## src/rtl/id_stage_hz.sv

```systemverilog
// id_stage_hz: instruction decode with register file, load-use hazard detection and ID/EXE register.
// Optional macro ID_BYPASS_EN: a same-cycle WB write is forwarded to the register-file read ports.
module id_stage_hz #(
    parameter int DATA_W  = 32,
    parameter int REG_CNT = 32,
    parameter int IMM_W   = 16,
    localparam int REG_AW = $clog2(REG_CNT)
) (
    input  logic              clk,
    input  logic              rst,
    input  logic              if_valid,
    input  logic [31:0]       instr,
    input  logic [DATA_W-1:0] pc_in,
    output logic              id_stall,
    input  logic              ex_ready,
    input  logic              flush,
    input  logic              wb_en,
    input  logic [REG_AW-1:0] wb_dest,
    input  logic [DATA_W-1:0] wb_data,
    output logic              ex_valid,
    output logic              ex_wb_en,
    output logic [1:0]        ex_mem_sig,
    output logic [1:0]        ex_br_type,
    output logic [3:0]        ex_cmd,
    output logic [DATA_W-1:0] ex_val1,
    output logic [DATA_W-1:0] ex_val2,
    output logic [DATA_W-1:0] ex_reg2,
    output logic [DATA_W-1:0] ex_pc,
    output logic [REG_AW-1:0] ex_dest,
    output logic [REG_AW-1:0] ex_src1,
    output logic [REG_AW-1:0] ex_src2
);

    localparam logic [5:0] OP_NOP  = 6'b000000;
    localparam logic [5:0] OP_ADD  = 6'b000001;
    localparam logic [5:0] OP_SUB  = 6'b000011;
    localparam logic [5:0] OP_AND  = 6'b000101;
    localparam logic [5:0] OP_OR   = 6'b000110;
    localparam logic [5:0] OP_NOR  = 6'b000111;
    localparam logic [5:0] OP_XOR  = 6'b001000;
    localparam logic [5:0] OP_SLA  = 6'b001001;
    localparam logic [5:0] OP_SLL  = 6'b001010;
    localparam logic [5:0] OP_SRA  = 6'b001011;
    localparam logic [5:0] OP_SRL  = 6'b001100;
    localparam logic [5:0] OP_ADDI = 6'b100000;
    localparam logic [5:0] OP_SUBI = 6'b100001;
    localparam logic [5:0] OP_LD   = 6'b100100;
    localparam logic [5:0] OP_ST   = 6'b100101;
    localparam logic [5:0] OP_BEZ  = 6'b101000;
    localparam logic [5:0] OP_BNE  = 6'b101001;
    localparam logic [5:0] OP_JMP  = 6'b101010;

    typedef enum logic [3:0] {
        CMD_ADD = 4'b0000,
        CMD_SUB = 4'b0010,
        CMD_AND = 4'b0100,
        CMD_OR  = 4'b0101,
        CMD_NOR = 4'b0110,
        CMD_XOR = 4'b0111,
        CMD_SHL = 4'b1000,
        CMD_SRA = 4'b1001,
        CMD_SRL = 4'b1010
    } exe_cmd_e;

    // Instruction fields
    logic [5:0]        opcode;
    logic              is_imm;
    logic [REG_AW-1:0] src1;
    logic [REG_AW-1:0] src2;
    logic [REG_AW-1:0] dest;
    logic [DATA_W-1:0] imm_sext;

    assign opcode   = instr[31:26];
    assign is_imm   = opcode[5];
    assign src1     = instr[21 +: REG_AW];
    assign src2     = instr[16 +: REG_AW];
    assign dest     = is_imm ? instr[16 +: REG_AW] : instr[11 +: REG_AW];
    assign imm_sext = {{(DATA_W-IMM_W){instr[IMM_W-1]}}, instr[IMM_W-1:0]};

    // Control decode
    logic     d_wb_en;
    logic [1:0] d_mem;
    logic [1:0] d_br;
    exe_cmd_e d_cmd;

    always_comb begin
        // NOTE: every output of a combinational block gets a default first, so no path can infer a latch.
        d_wb_en = 1'b0;
        d_mem   = 2'b00;
        d_br    = 2'b00;
        d_cmd   = CMD_ADD;
        case (opcode)
            OP_ADD:  begin d_wb_en = 1'b1; d_cmd = CMD_ADD; end
            OP_SUB:  begin d_wb_en = 1'b1; d_cmd = CMD_SUB; end
            OP_AND:  begin d_wb_en = 1'b1; d_cmd = CMD_AND; end
            OP_OR:   begin d_wb_en = 1'b1; d_cmd = CMD_OR;  end
            OP_NOR:  begin d_wb_en = 1'b1; d_cmd = CMD_NOR; end
            OP_XOR:  begin d_wb_en = 1'b1; d_cmd = CMD_XOR; end
            OP_SLA,
            OP_SLL:  begin d_wb_en = 1'b1; d_cmd = CMD_SHL; end
            OP_SRA:  begin d_wb_en = 1'b1; d_cmd = CMD_SRA; end
            OP_SRL:  begin d_wb_en = 1'b1; d_cmd = CMD_SRL; end
            OP_ADDI: begin d_wb_en = 1'b1; d_cmd = CMD_ADD; end
            OP_SUBI: begin d_wb_en = 1'b1; d_cmd = CMD_SUB; end
            OP_LD:   begin d_wb_en = 1'b1; d_mem = 2'b10;   end
            OP_ST:   d_mem = 2'b01;
            OP_BEZ:  d_br  = 2'b01;
            OP_BNE:  d_br  = 2'b10;
            OP_JMP:  d_br  = 2'b11;
            default: d_wb_en = 1'b0;
        endcase
    end

    // Register file
    logic [DATA_W-1:0] rf [REG_CNT];

    always_ff @(posedge clk or negedge rst) begin
        if (!rst) begin
            // NOTE: the register file is reset because software relies on every register reading 0 after reset.
            for (int i = 0; i < REG_CNT; i++) rf[i] <= '0;
        end else if (wb_en && wb_dest != '0) begin
            rf[wb_dest] <= wb_data;
        end
    end

    logic [DATA_W-1:0] rd1;
    logic [DATA_W-1:0] rd2;

`ifdef ID_BYPASS_EN
    assign rd1 = (src1 == '0) ? '0 : (wb_en && wb_dest == src1) ? wb_data : rf[src1];
    assign rd2 = (src2 == '0) ? '0 : (wb_en && wb_dest == src2) ? wb_data : rf[src2];
`else
    assign rd1 = (src1 == '0) ? '0 : rf[src1];
    assign rd2 = (src2 == '0) ? '0 : rf[src2];
`endif

    // Load-use detection against the load currently held in ID/EXE
    logic src1_used;
    logic src2_used;
    logic hazard;
    logic ex_hold;

    assign src1_used = (opcode != OP_JMP);
    assign src2_used = !is_imm || (opcode == OP_ST) || (opcode == OP_BNE);
    assign hazard    = ex_valid && ex_mem_sig[1] && (ex_dest != '0) &&
                       ((src1_used && ex_dest == src1) || (src2_used && ex_dest == src2));
    assign ex_hold   = ex_valid && !ex_ready;
    assign id_stall  = if_valid && (hazard || ex_hold);

    logic kill;
    logic load;

    assign kill = flush || (!ex_hold && hazard);
    assign load = !flush && !ex_hold && !hazard;

    // ID/EXE register: flush beats back-pressure, back-pressure beats bubble insertion
    always_ff @(posedge clk or negedge rst) begin
        if (!rst) begin
            // NOTE: sequential state uses non-blocking assignments so all registers update from pre-edge values.
            ex_valid   <= 1'b0;
            ex_wb_en   <= 1'b0;
            ex_mem_sig <= 2'b00;
            ex_br_type <= 2'b00;
            ex_cmd     <= 4'b0000;
            ex_val1    <= '0;
            ex_val2    <= '0;
            ex_reg2    <= '0;
            ex_pc      <= '0;
            ex_dest    <= '0;
            ex_src1    <= '0;
            ex_src2    <= '0;
        end else if (kill) begin
            ex_valid   <= 1'b0;
            ex_wb_en   <= 1'b0;
            ex_mem_sig <= 2'b00;
            ex_br_type <= 2'b00;
            ex_cmd     <= 4'b0000;
            ex_val1    <= '0;
            ex_val2    <= '0;
            ex_reg2    <= '0;
            ex_pc      <= '0;
            ex_dest    <= '0;
            ex_src1    <= '0;
            ex_src2    <= '0;
        end else if (load) begin
            ex_valid   <= if_valid;
            ex_wb_en   <= if_valid & d_wb_en;
            ex_mem_sig <= if_valid ? d_mem : 2'b00;
            ex_br_type <= if_valid ? d_br : 2'b00;
            ex_cmd     <= if_valid ? d_cmd : CMD_ADD;
            ex_val1    <= rd1;
            ex_val2    <= is_imm ? imm_sext : rd2;
            ex_reg2    <= rd2;
            ex_pc      <= pc_in;
            ex_dest    <= dest;
            ex_src1    <= src1;
            ex_src2    <= src2;
        end
    end

endmodule

```

## config.mk

```make
export PLATFORM = asap7
export DESIGN_NAME = id_stage_hz
export DESIGN_NICKNAME = d
export VERILOG_FILES = /design/src/rtl/id_stage_hz.sv
export SDC_FILE = /design/constraint.sdc
export NUM_CORES = 2
export LEC_CHECK = 0
export BUFFER_PORTS_ARGS = -buffer_cell BUFx2_ASAP7_75t_R
export CORE_ASPECT_RATIO = 0.5
export CORE_MARGIN = 1
export CORE_UTILIZATION = 46
export CORNER = BC
export DETAILED_ROUTE_END_ITERATION = 6
export PLACE_DENSITY = 0.69
export SLEW_MARGIN = 0
export SYNTH_ARGS = -nofsm -noshare
export SYNTH_HDL_FRONTEND = slang
export SYNTH_SLANG_ARGS = --single-unit
```

## constraint.sdc

```tcl
# times in ps, capacitances in fF
create_clock -name clk -period 325 [get_ports clk]
set_clock_uncertainty 10 [all_clocks]
set_input_delay 65 -clock clk [delete_from_list [all_inputs] [get_ports clk]]
set_output_delay 65 -clock clk [all_outputs]
set_load 0.5 [all_outputs]
```

==> results.md <==
* Post-DP HPWL at 21.8 mm
* Post-synth top area cell: DFFASRHQNx1
* Initial Utilization at 46.2%
* IO Count at 261
* M2 WL at 9.97 mm
* Initial DRT Pass Iterations at 4
* # diodes at 0
* Die height at 35.1 um
* Die Span X at 68.1 um
* Total number of vias at 81,300
* Final period utilization at 105%
* Port Buffers at 260
* Remaining Overflow, GRT at 0
* Synth Area per Inst at 0.135 sq um
* Setup WS post-layout at -17.6 ps
* Register area at 434 sq um
* Sw frac at 32.2%
* Share of cells above drive strength 1 at 24.3%
* Worst vdd ir at 8330 uV
* Final wirelength at 32.3 mm
* Clock tree buffer depth at 3
* Via density at 8.82
* Slew @ Worst Pin at 307 ps
* Power per cell area at 15,600 nW/um^2
* Startpoint types: flop
* Area Overhead vs Synth at 11.9%
* Initial drt markers at 2,739
* Internal power at 0.0119 W
* Post-Synthesis Cells at 7,475
* CP max stage cell: DFFASRHQNx1
* Antenna viol nets, final at 0
* Max_cap viols at 0
* DR DRC count at 0
* Pin count of the biggest net entering global routing at 70
* Routed WL per cell at 3.51 um
* CTS tree: built
* Synth Cell Area at 1010 sq um
* Slew Viols, Final at 0
* Global-route wire length before repair at 45.0 mm
* Worst EP required at 250 ps
* Critical path buffers and inverters at 1
* TritonCTS Buffers at 55
* Clock input transition at the sequential cells of the worst setup and hold paths at 17 ps
* Delay-heaviest family, CP: flip-flops
* Vias in the first global route at 66,200
* Die Footprint at 2390 sq um
* CP Data Arrival Time at 268 ps
* Unrepaired setup endpoints after global routing: yes
* Ys async rst share at 100%
* H-tree depth at 2
* Final Critical Period at 343 ps
* Core Footprint at 2180 sq um
* Gp weighted congestion at 0.613
* Share of Yosys cell area claimed by the top area cell type at 43.1%
* Top_reg_cell synth: DFFASRHQNx1
* Crit Path Class: reg -> out
* Failing checks: setup timing
* TNS Setup at -17.6 ps
* Total GRT Usage at 15.6%
* Rows at 122
* Worst-skew pair later-pin latency at 84 ps
* # nets final at 8,911
* Footprint of the multi-input gates at 489 sq um
* Synth top area cells: DFFASRHQNx1 43%, AO21x1 12%, NOR2x1 9.2%
* Leak at 566 nW
* Headroom to the max-slew limit at 4.21%
* Post-synthesis sequential area ratio at 43.1%
* Critical path, cell by cell: XNOR2x2, OR5x1, AO21x1, AOI21x1, OA21x2, BUFx3
* Setup violators final at 1
* Critical-path maximum fanout at 3
* M3 wire length at 14.8 mm
* Util after Layout at 51.7%
* Psw at 0.00565 W
* Logic pwr share at 30.4%
* Final hold slack at 14.1 ps
* Sequential share of power at 43.4%
* Achievable Freq at 2920 MHz
* Fill cells at 10,900
* Synth Register Bits at 1,145
* Crit-path max cell delay at 53 ps
* Power share of the clock group at 26.3%
* Final hold violations at 0
* M4 wire length at 6.77 mm
* Clock root cell: BUFx16f
* Clk sinks at 1,145
* Outcome: finished, violations left
* Crit end category: primary output
* Yosys warnings at 1
* HP Class: in -> reg
* Yosys cell types at 42
layout make-up:
| cell class | instances | area share [%] |
|---|---|---|
| Sequential cell | 1145 | 38.6 |
| Clock inverter | 20 | 0.194 |
| Inverter | 588 | 2.30 |
| Clock buffer | 81 | 2.51 |
| Timing Repair Buffer | 884 | 7.58 |
| Tap cell | 368 | 0.953 |
| Tie cell | 1145 | 4.45 |
| Multi-Input combinational cell | 4985 | 43.5 |
cells by family (layout without fill, tap and decap cells):
family                    after synthesis  count (layout)  synth area share [%]
AOI/OAI and AO/OA                    2564            2564                  27.3
DFF                                  1145            1145                  43.1
xor gates and xnor gates                8               8                 0.129
other                                   1            1145               0.00435
buffers and inverters                1344            1573                  8.28
and+or+nand+nor                      2413            2413                  21.1
Yosys cell counts, types with 25 or more instances:
| cell type | instances |
|---|---|
| NAND2x1 | 662 |
| DFFASRHQNx1 | 1145 |
| NOR2x1 | 1054 |
| BUFx2 | 671 |
| OA211x2 | 595 |
| AOI211x1 | 55 |
| OAI22x1 | 25 |
| AO32x1 | 140 |
| AO221x1 | 113 |
| OAI21x1 | 37 |
| OR3x1 | 163 |
| OR2x2 | 52 |
| AO33x2 | 32 |
| AND2x2 | 318 |
| BUFx3 | 62 |
| OA21x2 | 88 |
| OR4x1 | 60 |
| AO21x1 | 1351 |
| AOI221x1 | 41 |
| INVx1 | 586 |
| AND3x1 | 83 |
power by group through the flow:
| stage | registers (W) | clock network (W) | logic [W] |
|---|---|---|---|
| after global routing | 0.00765 | 0.00473 | 0.00552 |
| after global placement | 0.00769 | 0 | 0.00513 |
| after detailed placement | 0.00768 | 0 | 0.00518 |
| after floorplan | 0.00753 | 0 | 0.00442 |
| after CTS | 0.00759 | 0.00458 | 0.00524 |
| final | 0.00760 | 0.00460 | 0.00532 |
what timing repair did:
item,in CTS,in global routing
endpoints found under the setup margin,1,1
pin swaps,4,4
setup buffers,9,2
hold buffers,139,0
gates resized for setup,1,0
hold endpoints to repair,92,0
gates cloned,0,0
state kept, by name, summed over array words and instances (netlist names), 4 cells and up:
register / count
ex_cmd: 4
ex_val1: 32
rf: 992
ex_src1: 5
ex_pc: 32
ex_val2: 32
ex_dest: 5
ex_src2: 5
ex_reg2: 32
tightest hold or removal path, stage by stage:
cell	delay (ps)
BUFx2	10
BUFx2	12
BUFx2	12
AO32x1	16
cell usage in the layout (no fill, tap or decap), drive strengths merged, types with 25 or more instances in the layout:
master	n
AO221	113
AND3	83
OAI21	37
OA211	595
OAI22	25
OR4	60
OA21	88
AND2	319
AO33	32
NAND2	662
OR3	163
AOI221	41
INV	606
NOR2	1054
DFFASRHQN	1145
AOI211	55
TIEHI	1145
BUF	965
AO21	1352
AO32	140
OR2	52
worst paths after layout:
check                           depth (start not counted)        start           to  slack, ps
worst max-delay path                                    6   ex_dest[4]     id_stall        -18
worst min-delay path                                    4     pc_in[5]     ex_pc[5]         14
worst max register to register                         12   ex_dest[0]  ex_val1[12]         32
worst min register to register                          1  ex_val1[12]  ex_val1[12]         30
max in group asynchronous                               5          rst       rf[35]        110
min in group asynchronous                               3          rst      rf[214]         37
per-layer routing:
layer / share of wire, % / up-vias / GRT usage, %
M7: 0 / - / 0
M6: 0.068 / 0 / 0
M5: 2.4 / 20 / 2.41
M4: 21 / 561 / 7.58
M3: 46 / 8333 / 30.0
M2: 31 / 45300 / 37.0
M1: - / 27100 / -
metrics by stage:
stage	instances	cell area (sq um)	setup WS, ps	power (W)
after detailed placement	8965	1080	4.05	0.0129
final	9216	1130	-17.6	0.0175
after global routing	9216	1130	-25.5	0.0179
after CTS	9214	1130	-33.6	0.0174
after floorplan	8619	1060	57.0	0.0119
after global placement	8965	1080	3.02	0.0128
(Power assumes the default switching activity.)
